==> config.mk <==
export PLATFORM = ihp-sg13g2
export DESIGN_NAME = jtbubl_snd_comm
export DESIGN_NICKNAME = d
export VERILOG_FILES = /design/src/rtl/jtbubl_snd_comm_pkg.sv /design/src/rtl/jtbubl_comm_edge.sv /design/src/rtl/jtbubl_snd_comm.sv
export SDC_FILE = /design/constraint.sdc
export NUM_CORES = 1
export LEC_CHECK = 0
export BUFFER_PORTS_ARGS = -buffer_cell sg13g2_buf_2
export CORE_MARGIN = 20
export CORE_UTILIZATION = 54
export CTS_BUF_LIST = sg13g2_buf_4 sg13g2_buf_8 sg13g2_buf_16
export DETAILED_ROUTE_END_ITERATION = 10
export GPL_TIMING_DRIVEN = 0
export MAX_ROUTING_LAYER = Metal4
export PLACE_DENSITY = 0.81
export SKIP_LAST_GASP = 1
export SYNTH_ARGS = -nofsm -noshare
export SYNTH_HDL_FRONTEND = slang
export SYNTH_SLANG_ARGS = --single-unit
==> constraint.sdc <==
create_clock -name clk24 -period 1.3 [get_ports clk24]
set_clock_uncertainty 0.2 [all_clocks]
set_input_delay 0.065 -clock clk24 [delete_from_list [all_inputs] [get_ports clk24]]
set_output_delay 0.065 -clock clk24 [all_outputs]
set_load 0.02 [all_outputs]
==> src/rtl/jtbubl_snd_comm_pkg.sv <==
// Shared definitions for the main-to-sound command link: status bit
// positions, sound-side register map and the NMI sequencer states.
package jtbubl_snd_comm_pkg;

    // Status byte bit positions (upper nibble always reads 0)
    localparam int ST_CMD_FULL   = 0;
    localparam int ST_REPLY_FULL = 1;
    localparam int ST_CMD_OVR    = 2;
    localparam int ST_REPLY_OVR  = 3;

    // Sound CPU register addresses
    localparam logic [1:0] REG_DATA    = 2'd0;
    localparam logic [1:0] REG_NMI_EN  = 2'd1;
    localparam logic [1:0] REG_NMI_DIS = 2'd2;
    localparam logic [1:0] REG_CLR     = 2'd3;

    // NMI pulse counter width; covers pulse widths of 1..15 cen ticks
    localparam int CNT_W = 4;

    typedef enum logic [1:0] {
        S_IDLE  = 2'd0,
        S_PULSE = 2'd1,
        S_WAIT  = 2'd2
    } nmi_state_t;

    // Assemble the status byte seen by both CPUs
    function automatic logic [7:0] make_status(input logic cmd_full, input logic reply_full,
                                               input logic cmd_ovr,  input logic reply_ovr);
        logic [7:0] st;
        st                = 8'h00;
        st[ST_CMD_FULL]   = cmd_full;
        st[ST_REPLY_FULL] = reply_full;
        st[ST_CMD_OVR]    = cmd_ovr;
        st[ST_REPLY_OVR]  = reply_ovr;
        return st;
    endfunction

endpackage

==> src/rtl/jtbubl_comm_edge.sv <==
// Access event generator: one clk24-wide event on the first cycle a chip
// select is seen high after being low. A held select produces nothing more.
module jtbubl_comm_edge (
    input  logic clk24,
    input  logic rst_n,
    input  logic cs,
    output logic ev
);

    logic cs_l;

    // Remember last cycle's select level
    always_ff @(posedge clk24 or negedge rst_n) begin
        // NOTE: state registers use non-blocking assignments so every flop samples pre-edge values.
        if (!rst_n) cs_l <= 1'b0;
        else        cs_l <= cs;
    end

    assign ev = cs & ~cs_l;

endmodule

==> src/rtl/jtbubl_snd_comm.sv <==
// Sound-board end of the main-to-sound command link: command/reply latches,
// full/overrun flags, registered read ports and the NMI pulse sequencer.
module jtbubl_snd_comm
    import jtbubl_snd_comm_pkg::*;
#(
    parameter int NMI_W = 4
) (
    input  logic       clk24,
    input  logic       rst_n,
    input  logic       cen,
    input  logic       main_cs,
    input  logic       main_wrn,
    input  logic       main_addr,
    input  logic [7:0] main_din,
    output logic [7:0] main_dout,
    input  logic       snd_cs,
    input  logic       snd_rnw,
    input  logic [1:0] snd_addr,
    input  logic [7:0] snd_din,
    output logic [7:0] snd_dout,
    output logic       snd_nmi_n
);

    logic m_ev, s_ev;
    logic m_wr_cmd, m_rd_reply;
    logic s_rd_cmd, s_wr_reply, s_nmi_en, s_nmi_dis, s_clr;

    logic [7:0] cmd, reply, status;
    logic       cmd_full, reply_full, cmd_ovr, reply_ovr, nmi_en;

    nmi_state_t       state, state_nxt;
    logic [CNT_W-1:0] cnt, cnt_nxt;
    logic             nmi_n_r, nmi_n_nxt;
    logic             rearm, rearm_nxt;

    jtbubl_comm_edge u_main_edge (.clk24(clk24), .rst_n(rst_n), .cs(main_cs), .ev(m_ev));
    jtbubl_comm_edge u_snd_edge  (.clk24(clk24), .rst_n(rst_n), .cs(snd_cs),  .ev(s_ev));

    // Decode access events into register operations
    always_comb begin
        m_wr_cmd   = m_ev & ~main_wrn & ~main_addr;
        m_rd_reply = m_ev &  main_wrn & ~main_addr;
        s_rd_cmd   = s_ev &  snd_rnw  & (snd_addr == REG_DATA);
        s_wr_reply = s_ev & ~snd_rnw  & (snd_addr == REG_DATA);
        s_nmi_en   = s_ev & ~snd_rnw  & (snd_addr == REG_NMI_EN);
        s_nmi_dis  = s_ev & ~snd_rnw  & (snd_addr == REG_NMI_DIS);
        s_clr      = s_ev & ~snd_rnw  & (snd_addr == REG_CLR);
    end

    assign status = make_status(cmd_full, reply_full, cmd_ovr, reply_ovr);

    // Command/reply latches and handshake flags; set beats clear, and
    // overrun looks at the pre-edge full flag
    always_ff @(posedge clk24 or negedge rst_n) begin
        if (!rst_n) begin
            cmd        <= 8'h00;
            reply      <= 8'h00;
            cmd_full   <= 1'b0;
            reply_full <= 1'b0;
            cmd_ovr    <= 1'b0;
            reply_ovr  <= 1'b0;
            nmi_en     <= 1'b0;
        end else begin
            if (m_wr_cmd)   cmd   <= main_din;
            if (s_wr_reply) reply <= snd_din;

            if (m_wr_cmd)      cmd_full <= 1'b1;
            else if (s_rd_cmd) cmd_full <= 1'b0;

            if (s_wr_reply)      reply_full <= 1'b1;
            else if (m_rd_reply) reply_full <= 1'b0;

            // A command consumed in the same cycle it is replaced is not lost
            if (m_wr_cmd && cmd_full && !s_rd_cmd) cmd_ovr <= 1'b1;
            else if (s_clr)                        cmd_ovr <= 1'b0;

            if (s_wr_reply && reply_full) reply_ovr <= 1'b1;
            else if (s_clr)               reply_ovr <= 1'b0;

            if (s_nmi_en)       nmi_en <= 1'b1;
            else if (s_nmi_dis) nmi_en <= 1'b0;
        end
    end

    // Registered read ports, refreshed every cycle from the current address
    always_ff @(posedge clk24 or negedge rst_n) begin
        if (!rst_n) begin
            main_dout <= 8'h00;
            snd_dout  <= 8'h00;
        end else begin
            main_dout <= main_addr ? status : reply;
            case (snd_addr)
                REG_DATA:   snd_dout <= cmd;
                REG_NMI_EN: snd_dout <= status;
                default:    snd_dout <= 8'hff;
            endcase
        end
    end

    // NMI sequencer state register
    always_ff @(posedge clk24 or negedge rst_n) begin
        if (!rst_n) begin
            state   <= S_IDLE;
            cnt     <= '0;
            nmi_n_r <= 1'b1;
            rearm   <= 1'b0;
        end else begin
            state   <= state_nxt;
            cnt     <= cnt_nxt;
            nmi_n_r <= nmi_n_nxt;
            rearm   <= rearm_nxt;
        end
    end

    // NMI sequencer next state: one fixed-width pulse per pending command
    always_comb begin
        // NOTE: every output gets a default first so no path can infer a latch.
        state_nxt = state;
        cnt_nxt   = cnt;
        nmi_n_nxt = nmi_n_r;
        rearm_nxt = rearm;
        case (state)
            S_IDLE: begin
                if (cmd_full && nmi_en) begin
                    state_nxt = S_PULSE;
                    cnt_nxt   = CNT_W'(NMI_W);
                    nmi_n_nxt = 1'b0;
                end
            end
            S_PULSE: begin
                if (m_wr_cmd) rearm_nxt = 1'b1;
                if (cen) begin
                    cnt_nxt = cnt - 1'b1;
                    if (cnt == CNT_W'(1)) begin
                        nmi_n_nxt = 1'b1;
                        rearm_nxt = 1'b0;
                        state_nxt = (rearm || m_wr_cmd) ? S_IDLE : S_WAIT;
                    end
                end
            end
            S_WAIT: begin
                if (!cmd_full || m_wr_cmd) state_nxt = S_IDLE;
            end
            default: state_nxt = S_IDLE;
        endcase
    end

    assign snd_nmi_n = nmi_n_r;

endmodule

==> key figures, run 1 <==
Placed design
  • Gpl congestion: about 0.63
  • Port Buffer Count: 40
  • DP HPWL: 4690 um
  • Placement Cell Area: 4010 um^2
  • Placed Cells: 201

Routing
  • Iteration-0 DRC Markers: between 60 and 70
  • DRC: 0
  • DRT Metal2 WL: between 3000 and 4000 um
  • DR WL Metal3: 2490 um
  • Drt first pass iters: 4
  • Detailed Route WL: roughly 6500 um
  • Routed length per placed instance: approximately 27 um
  • Number of vias per cell: 5.82
  • Number of vias in the routed layout: around 1.4k
  • Routed Antenna Nets: 0
  • Routed length on Metal4: roughly 150 um
  • Top Layer Used: Metal4

Setup path
  • Crit-path max cell delay: about 400 ps
  • Crit Path Category: reg -> reg
  • Crit path capture type: flip-flop
  • CP Launch Type: flip-flop
  • Worst Path Arrival: between 1000 and 1500 ps
  • Critical path fanouts, max: 5
  • Most used cell, CP: nand2_1
  • CP top delay family: buffers and inverters
  • Crit-path cells: nor2b_2, nand3_1, dlygate4sd3_1, nand2_1, nand2_1
  • Worst path bufs/invs: 1
  • Worst EP required: 1200 ps
  • Critical Path Slowest Stage Cell: dlygate4sd3_1

STA
  • Setup violators final: 0
  • Final hold vios: 1
  • Worst slew pin tran: between 200 and 250 ps
  • Max frequency: just over 800 MHz
  • Pins over their fanout limit: 0
  • Max_slew headroom: 90.4%
  • RSZ-0062 raised after global routing: false
  • Fin Hold WS: -7.09 ps
  • Max-slew violation count: 0
  • Period minus WS final: approximately 1200 ps
  • Period Utilization, post-route: 95.5%

Global route
  • Number of global-route vias before repair: roughly 1.5k
  • GRT Overall Usage: between 8 and 9%
  • Pin count of the biggest net entering global routing: 9
  • Initial antenna violation count: 0
  • First-pass GRT wire length: slightly above 10,000 um
  • Total gr overflow: 0

Synth
  • Cells after synthesis: 148
  • Syn avg cell area: around 24 um^2
  • Mapped Nets: around 170
  • Synth unique cells: 26
  • Post-synthesis sequential area ratio: between 60% and 70%
  • Cell area after synthesis: around 3600 um^2
  • #FFs+latches synth: 47
  • Yosys warning count: 1

Die
  • Io pins: 43
  • Die width: 121 um
  • Floorplan core area: between 6000 and 7000 um^2
  • Num rows: 20
  • Chip height: roughly 120 um
  • Starting Density: between 50% and 60%
  • Tap cells: 0
  • Die Area: 14,700 um^2

Clock tree
  • Clk pin slew, worst setup/hold paths: 50 ps
  • Worst skew pair latency: ~220 ps
  • H-tree levels: 3
  • Post-CTS setup buffer count: 0
  • CTS max path bufs: 2
  • TritonCTS clock tree: done
  • Num CTS Buffers: 9
  • TritonCTS Sinks: 47
  • Root Driver: buf_4

Job
  • Max cap viols: 0

Power and ir drop
  • Cell Pwr Density: 778 nW/um^2
  • Worst VDD drop: around 4600 uV
  • Final Power: approximately 3.6 mW
  • Leakage power: about 130 nW

Min path
  • Type of the worst min-delay path: in -> reg

Layout
  • Design Area, Final: roughly 4700 um^2
  • Area of the multi-input gates: approximately 1100 um^2
  • Final std cells w/o fill: 242
  • Final #Nets: around 270
  • Synth-to-Final Area Change: 31.0%
  • Sequential cell area: roughly 2300 um^2
  • Filler cells: between 200 and 250
  • Antenna diodes: 0
  • Util after Layout: around 76%
  • Fraction of layout cells with a size suffix above 1: approximately a quarter

Run status
  • Failing checks: hold timing
  • Status: finished with violations
## area by class of cell
class / instances / area share (%)
Sequential cell: 47 / 49.4
Inverter: 10 / 1.17
Multi-Input combinational cell: 86 / 23.6
Timing Repair Buffer: 84 / 20.8
Buffer: 5 / 2.18
Clock buffer: 9 / 2.80
Clock inverter: 1 / 0.117
## metal layers
layer	vias to the layer above	global-route usage, %
Metal1	746	-
Metal2	633	18.1
Metal5	-	-
Metal3	30	8.65
Metal4	0	0
## sequential cells by signal (all words and copies together), names as in the netlist
name,cells
cmd_ovr,1
rearm,1
state,2
cmd,8
reply,8
nmi_en,1
u_main_edge.cs_l,1
reply_ovr,1
cnt,4
snd_nmi_n,1
cmd_full,1
u_snd_edge.cs_l,1
snd_dout,8
main_dout,8
reply_full,1
## Yosys cell counts, drive strengths merged
cell type  number  share of area (%)
nand3           3               0.77
nand3b          5                1.8
or2             5                1.3
buf             5                2.9
nor2            4               0.92
mux2           25                 13
a21oi           6                1.8
a221oi          1               0.41
inv            10                1.5
a22oi           3               0.92
nand4           1               0.31
and3            1               0.36
dfrbpq         47                 65
nand2b          2               0.51
nor4            3                1.5
nor3            1               0.26
nand2           4               0.82
o21ai           6                1.5
nor2b           9                2.5
and2            1               0.26
a21o            6                2.1
## path summary, 6_finish.rpt
| path | slack [ps] | startpoint | cells after the start | endpoint |
|---|---|---|---|---|
| hold reg to reg | 80 | reply[5]$_DFFE_PN0P_ | 1 | main_dout[5]$_DFF_PN0_ |
| hold / removal | -7 | main_cs | 5 | state[1]$_DFFE_PN0P_ |
| setup reg to reg | 60 | u_snd_edge.cs_l$_DFF_PN0_ | 5 | cmd_full$_DFFE_PN0P_ |
| setup / recovery | 60 | u_snd_edge.cs_l$_DFF_PN0_ | 5 | cmd_full$_DFFE_PN0P_ |
| max in group asynchronous | 90 | rst_n | 5 | cmd[7]$_DFFE_PN0P_ |
| min in group asynchronous | 300 | rst_n | 3 | u_main_edge.cs_l$_DFF_PN0_ |
## tightest hold or removal path, cell delays in order
cell and delay [ps]:
buf_2 70, inv_1 50, nor4_2 50, buf_8 80, a21oi_1 40
## where the power goes
part	switching (mW)	internal [mW]
Clock	0.297	0.257
Sequential	0.143	2.34
Combinational	0.248	0.339
Total	0.688	2.94
## cells by family (layout without fill, tap and decap cells)
family,Yosys count,in the layout,synth area share [%]
muxes,25,25,12.8
buffers and inverters,15,109,4.39
and+or+nand+nor,39,39,11.3
AOI/OAI and AO/OA,22,22,6.83
DFF,47,47,64.7
## per-stage QoR
step	TNS (ps)	setup slack, ps
floorplan	0	332
CTS	0	23.1
finish	0	59.0
global route	0	10.9
detailed placement	-1250	-128
global placement	0	247
## cells in the final DEF, fill, tap and decap left out, types with 2 or more instances in the layout
cell type and n:
a21oi_2 2, nor4_2 2, buf_2 42, buf_4 9, dlygate4sd3_1 31, inv_1 11
a22oi_1 3, nor2b_2 2, mux2_1 25, buf_1 12, o21ai_1 6, buf_8 4
nand3b_1 5, a21oi_1 4, nand2b_1 2, dfrbpq_1 47, or2_1 5, nor2b_1 7
nand3_1 3, a21o_1 6, nor2_1 3, nand2_1 4
## what timing repair did
action                                  in CTS  in global routing
hold buffers                                29                  2
hold endpoints to repair                    35                  3
endpoints found under the setup margin       0                 14
gates resized for setup                      0                  2
Power figures use the tool's default switching activity.
==> run 2, diff against run 1 <==
Settings changed: GPL_TIMING_DRIVEN 0 to not set.
==> key figures, run 2 (same netlist as run 1, synthesis figures left out) <==
Layout
  • Most frequent cells in the layout: dfrbpq_1, buf_2, mux2_1, dlygate4sd3_1
  • Fraction of layout cells with a size suffix above 1: 26.5% (+0.88 points)
  • Filler cells: 238 (+3.5%)
  • Area of the multi-input gates: 1100 um^2 (+0.33%)
  • Commonest non-fill, non-tap cell in the layout: dfrbpq_1
  • Synth-to-Final Area Change: 26.4%
  • Design Area, Final: 4500 um^2 (-3.5%)
  • Final std cells w/o fill: 234 (-3.3%)
  • Sequential cell area: 2300 um^2 (unchanged)
  • Final #Nets: 261 (-3.0%)
  • Antenna diodes: 0 (unchanged)

Setup path
  • Worst EP required: 1210 ps (about the same)
  • Reg2Reg Setup Slack: 170 ps (+110 ps)
  • Crit path capture type: flip-flop
  • CP top delay family: buffers and inverters
  • RR Endpoint: reply[7]$_DFFE_PN0P_
  • Worst path bufs/invs: 3 (+2)
  • Crit-path max cell delay: 350 ps (-50 ps)
  • CP startpoint: snd_cs
  • WP depth: 6 (+1)
  • Reg2reg start: u_snd_edge.cs_l$_DFF_PN0_
  • Critical Path Slowest Stage Cell: dlygate4sd3_1
  • Crit-path cells: dlygate4sd3_1, buf_2, nor2b_2, and3_1, buf_4, mux2_1
  • R2R depth: 4 (-1)
  • End of the critical path: reply[7]$_DFFE_PN0P_
  • Worst Path Arrival: 1170 ps (+30 ps)
  • Crit Path Category: in -> reg
  • Critical path fanouts, max: 7 (+2)
  • CP Launch Type: primary input

Power and ir drop
  • Combinational share of power: 15.9% (-0.3 points)
  • Clk pwr share: 15.2% (about the same)
  • Cell Pwr Density: 802 nW/um^2 (+3.1%)
  • Sequential share of power: 68.9% (+0.4 points)
  • Leakage power: 139 nW (+4.9%)
  • Sw Pwr: 0.686 mW (-0.30%)
  • Switching part of the total: 19.0% (+0.043 points)
  • Int Pwr: 2.92 mW (-0.57%)
  • Worst VDD drop: 4730 uV (+3.2%)

Die
  • Die width: 121 um (unchanged)
  • Num rows: 20 (unchanged)
  • Tap cells: 0 (unchanged)
  • Die Area: 14,700 um^2 (unchanged)
  • Floorplan core area: 6100 um^2 (unchanged)
  • Starting Density: 58.3% (unchanged)
  • Chip height: 121 um (unchanged)
  • Io pins: 43 (unchanged)

Clock tree
  • TritonCTS Sinks: 47 (unchanged)
  • Worst skew pair latency: 220 ps (about the same)
  • Clk pin slew, worst setup/hold paths: 40 ps (about the same)
  • CTS max path bufs: 2 (unchanged)
  • Root Driver: buf_4
  • TritonCTS clock tree: done
  • Num CTS Buffers: 9 (unchanged)
  • H-tree levels: 3 (unchanged)

Global route
  • Total gr overflow: 0 (unchanged)
  • Initial antenna violation count: 0 (unchanged)
  • Metal4 Use GR: 0% (unchanged)
  • GR Metal3 Demand/Resource: 8.50% (-0.15 points)
  • Metal2 Use GR: 16.6% (-1.5 points)
  • Grt peak-use layer: Metal2
  • First-pass GRT wire length: 9420 um (-6.8%)
  • Number of global-route vias before repair: 1,458 (-1.7%)
  • GRT Overall Usage: 8.38% (-0.51 points)
  • Pin count of the biggest net entering global routing: 9 (unchanged)

STA
  • Worst slew pin tran: 249 ps (+8.60 ps)
  • Max_slew headroom: 90.1% (-0.34 points)
  • Period Utilization, post-route: 97.5% (+2.1 points)
  • Period minus WS final: 1270 ps (+26.9 ps)
  • Max-slew violation count: 0 (unchanged)
  • RSZ-0062 raised after global routing: false
  • Post-route setup TNS: 0 ps (unchanged)
  • Max frequency: 789 MHz (-2.1%)
  • Pins over their fanout limit: 0 (unchanged)
  • Final hold vios: 0 (-1)
  • Setup violators final: 0 (unchanged)

Job
  • Max cap viols: 0 (unchanged)

Placed design
  • Port Buffer Count: 42 (+5.0%)
  • Placement Cell Area: 3950 um^2 (-1.6%)
  • Placed Cells: 199 (-1.0%)
  • Gpl congestion: 0.628 (+0.42%)
  • DP HPWL: 4630 um (-1.3%)

Routing
  • Routed length per placed instance: 26.1 um (-3.1%)
  • Number of vias per cell: 5.71 (-1.9%)
  • DRC: 0 (unchanged)
  • Drt first pass iters: 4 (unchanged)
  • Number of vias in the routed layout: 1,337 (-5.1%)
  • Detailed Route WL: 6100 um (-6.3%)
  • Routed Antenna Nets: 0 (unchanged)
  • Iteration-0 DRC Markers: 44 (-33%)

Min path
  • Type of the worst min-delay path: reg -> reg

Run status
  • Status: finished clean
==> run 2: layout make-up <==
type                            instances  area share [%]
Clock inverter                          1           0.121
Clock buffer                            9            2.91
Timing Repair Buffer                   81            20.1
Sequential cell                        47            51.2
Multi-Input combinational cell         86            24.5
Inverter                               10            1.21
==> run 2: routing by layer <==
layer,up-vias,wire length [um]
Metal3,19,2350
Metal4,0,105
Metal1,723,-
Metal2,595,3640
Metal5,-,0
==> run 2: worst reg2reg max path: cells and delay by family, from the launching register on <==
kind,cells,stage delay [ps]
buffers and inverters,1,150
and+or+nand+nor,2,300
DFF,1,180
muxes,1,170
==> run 2: how the worst min path moves through the flow <==
| stage | startpoint | to | slack (ps) | depth (start not counted) |
|---|---|---|---|---|
| finish | reply[6]$_DFFE_PN0P_ | main_dout[6]$_DFF_PN0_ | 80 | 1 |
| global route | reply[6]$_DFFE_PN0P_ | main_dout[6]$_DFF_PN0_ | 90 | 1 |
| CTS | reply[6]$_DFFE_PN0P_ | main_dout[6]$_DFF_PN0_ | 80 | 1 |
| detailed placement | snd_cs | u_snd_edge.cs_l$_DFF_PN0_ | -30 | 1 |
| global placement | snd_cs | u_snd_edge.cs_l$_DFF_PN0_ | -40 | 1 |
| floorplan | main_cs | u_main_edge.cs_l$_DFF_PN0_ | -100 | 0 |
==> run 2: power groups by stage <==
stage	logic, mW	clock network, mW	registers [mW]
after floorplan	0.321	0	2.51
after global placement	0.498	0	2.49
after detailed placement	0.521	0	2.51
after CTS	0.572	0.568	2.49
after global routing	0.626	0.611	2.51
final	0.571	0.550	2.48
==> run 2: per-stage QoR <==
step                      hold WS, ps  power [mW]  setup slack, ps  util [%]
after detailed placement        -31.1        3.03              171      64.8
after global placement          -36.0        2.99              216      64.8
final                            82.6        3.60             32.1      73.8
after floorplan                  -103        2.83              332         -
after global routing             93.2        3.74             4.98      73.8
after CTS                        82.1        3.63             18.8      74.0
==> run 2: repair_timing <==
item / 4_1_cts / 5_1_grt
hold buffers: 26 / 0
resized for setup: 0 / 1
setup endpoints to repair: 0 / 1
endpoints found under the hold margin: 44 / 0
setup buffers: 0 / 0
==> run 3, diff against run 2 <==
Settings changed: SYNTH_HIERARCHICAL set to 1.
==> key figures, run 3 <==
Die
  • Starting Density: 58.6% (+0.28 points)
  • Tap cells: 0 (unchanged)
  • Num rows: 20 (unchanged)
  • Chip height: 122 um (+0.56%)
  • Io pins: 43 (unchanged)
  • Floorplan core area: 6170 um^2 (+1.2%)
  • Die width: 122 um (+0.56%)
  • Die Area: 14,800 um^2 (+1.1%)

Routing
  • DRC: 0 (unchanged)
  • Number of vias in the routed layout: 1,433 (+7.2%)
  • Iteration-0 DRC Markers: 88 (+100%)
  • DR WL Metal3: 2480 um (+5.7%)
  • Routed length per placed instance: 25.9 um (-0.69%)
  • Detailed Route WL: 6290 um (+3.1%)
  • Number of vias per cell: 5.90 (+3.2%)
  • DRT Metal2 WL: 3660 um (+0.38%)
  • Drt first pass iters: 4 (unchanged)
  • Routed Antenna Nets: 0 (unchanged)
  • Routed length on Metal4: 147 um (+40%)

Min path
  • Type of the worst min-delay path: reg -> reg

Setup path
  • Critical path fanouts, max: 7 (unchanged)
  • Crit Path Category: in -> reg
  • Worst Path Arrival: 1160 ps (about the same)
  • Crit path capture type: flip-flop
  • CP Launch Type: primary input
  • Worst EP required: 1200 ps (about the same)

Synth
  • Syn avg cell area: 23.3 um^2 (-2.9%)
  • #FFs+latches synth: 47 (unchanged)
  • Area leader, netlist: dfrbpq_1
  • Xor/xnor share of the synthesized area: 0% (unchanged)
  • Yosys top cell area share: 63.7% (-1.1 points)
  • Most used flip-flop cell after synthesis: dfrbpq_1
  • Area contributors post-synth: dfrbpq_1, mux2_1, o21ai_1, nor2b_2, nor2b_1
  • Cells after synthesis: 155 (+4.7%)
  • Largest family of logic cells by synthesized area: simple AND/OR/NAND/NOR gates
  • Compound-Gate Fraction of Synth Area: 7.07% (+0.24 points)
  • Simple-Gate Fraction of Synth Area: 12.8% (+1.6 points)
  • Most frequent cell after synthesis: dfrbpq_1
  • Synth unique cells: 28 (+7.7%)
  • Synth cell count leaders: dfrbpq_1, mux2_1, o21ai_1
  • Mapped Nets: 181 (+4.0%)
  • Yosys warning count: 5 (+4)
  • Post-synthesis sequential area ratio: 63.7% (-1.1 points)
  • Post-synthesis mux area share: 12.2% (-0.56 points)
  • Cell area after synthesis: 3620 um^2 (+1.7%)

Job
  • Max cap viols: 0 (unchanged)

Placed design
  • Gpl congestion: 0.605 (-3.7%)
  • DP HPWL: 4770 um (+3.0%)
  • Port Buffer Count: 42 (unchanged)

Power and ir drop
  • Cell Pwr Density: 766 nW/um^2 (-4.5%)
  • Worst VDD drop: 4160 uV (-12%)
  • Leakage power: 137 nW (-1.3%)
  • Final Power: 3.49 mW (-3.1%)

Layout
  • Most frequent cells in the layout: dfrbpq_1, buf_2, dlygate4sd3_1
  • Commonest non-fill, non-tap cell in the layout: dfrbpq_1
  • Final #Nets: 270 (+3.4%)
  • Synth-to-Final Area Change: 26.1%
  • Filler cells: 254 (+6.7%)
  • Util after Layout: 73.9% (+0.16 points)
  • Fraction of layout cells with a size suffix above 1: 25.9% (-0.57 points)
  • Antenna diodes: 0 (unchanged)

STA
  • Max-slew violation count: 0 (unchanged)
  • Period minus WS final: 1260 ps (-8.14 ps)
  • Post-route setup TNS: 0 ps (unchanged)
  • Setup violators final: 0 (unchanged)
  • Period Utilization, post-route: 96.9% (-0.63 points)
  • Max frequency: 794 MHz (+0.65%)
  • Worst slew pin tran: 236 ps (-12.6 ps)
  • Max_slew headroom: 90.6% (+0.50 points)
  • Pins over their fanout limit: 0 (unchanged)
  • RSZ-0062 raised after global routing: false
  • Final hold vios: 0 (unchanged)

Global route
  • GRT Overall Usage: 8.72% (+0.33 points)
  • First-pass GRT wire length: 9940 um (+5.4%)
  • Metal4 Use GR: 0% (unchanged)
  • Number of global-route vias before repair: 1,506 (+3.3%)
  • GR Metal3 Demand/Resource: 8.57% (+0.068 points)
  • Total gr overflow: 0 (unchanged)
  • Metal2 Use GR: 17.6% (+1.0 points)
  • Initial antenna violation count: 0 (unchanged)
  • Pin count of the biggest net entering global routing: 9 (unchanged)
  • Grt peak-use layer: Metal2

Clock tree
  • TritonCTS Sinks: 47 (unchanged)
  • Num CTS Buffers: 9 (unchanged)
  • Root Driver: buf_4
  • Clk pin slew, worst setup/hold paths: 40 ps (about the same)
  • CTS max path bufs: 2 (unchanged)
  • H-tree levels: 3 (unchanged)
  • TritonCTS clock tree: done
  • Worst skew pair latency: 220 ps (about the same)

Run status
  • Status: finished clean
run 3: cell types whose count changed after synthesis, sizes merged, moves of 3 or more:
cell | previous run | this run
o21ai | 6 | 11
inv | 10 | 7
nand3b | 5 | 2
nor2b | 9 | 12
nor4 | 3 | 0
run 3: metrics by stage:
step	hold slack [ps]	instances	setup slack [ps]	cell area, um^2
2_1_floorplan	-103	155	304	3620
3_3_place_gp	-36.7	206	174	4000
3_5_place_dp	-35.0	206	129	4000
4_1_cts	81.7	241	12.1	4540
5_1_grt	83.6	243	17.5	4560
6_report	80.6	243	40.2	4560
run 3: cell families after synthesis:
logic type,Yosys count
flip-flops,47
AO/OA/AOI/OAI,25
AND/OR/NAND/NOR,47
multiplexers,24
buffers and inverters,12
run 3: path summary, 6_finish.rpt:
check | startpoint | to | slack, ps | cells past startpoint
max reg2reg | u_main_edge/cs_l$_DFF_PN0_ | cmd[3]$_DFFE_PN0P_ | 170 | 5
max | main_cs | cmd[3]$_DFFE_PN0P_ | 40 | 7
min reg2reg | reply[7]$_DFFE_PN0P_ | main_dout[7]$_DFF_PN0_ | 80 | 1
min | reply[7]$_DFFE_PN0P_ | main_dout[7]$_DFF_PN0_ | 80 | 1
min in group asynchronous | rst_n | main_dout[4]$_DFF_PN0_ | 250 | 2
max in group asynchronous | rst_n | u_main_edge/cs_l$_DFF_PN0_ | 230 | 4
run 3: power by group:
part	internal (mW)	total, mW	switching (mW)
Clock	0.257	0.551	0.294
Combinational	0.295	0.531	0.236
Sequential	2.29	2.41	0.116
run 3: critical path, cell delays in order:
cell and delay, ps:
buf_2 50, dlygate4sd3_1 360, nor2b_2 100, nor2b_2 130
nor2b_2 150, buf_4 140, mux2_1 170
run 3: final cells by class:
class,instances,area [um^2],area share [%]
clock inverter,1,5.44,0.119
sequential,47,2300,50.5
multi-input combinational,96,1160,25.5
inverter,7,38.1,0.836
clock buffer,9,131,2.87
timing repair buffer,83,922,20.2
run 3: layer usage:
layer   vias to the layer above  part of all wire [%]
Metal1                      752                     -
Metal5                        -                     0
Metal2                      654                    58
Metal4                        0                   2.3
Metal3                       27                    39
run 3: repair_timing:
action / CTS / global route
hold buffers: 25 / 0
gates resized for setup: 0 / 1
setup buffers: 0 / 2
endpoints found under the hold margin: 40 / 0
setup endpoints to repair: 0 / 6
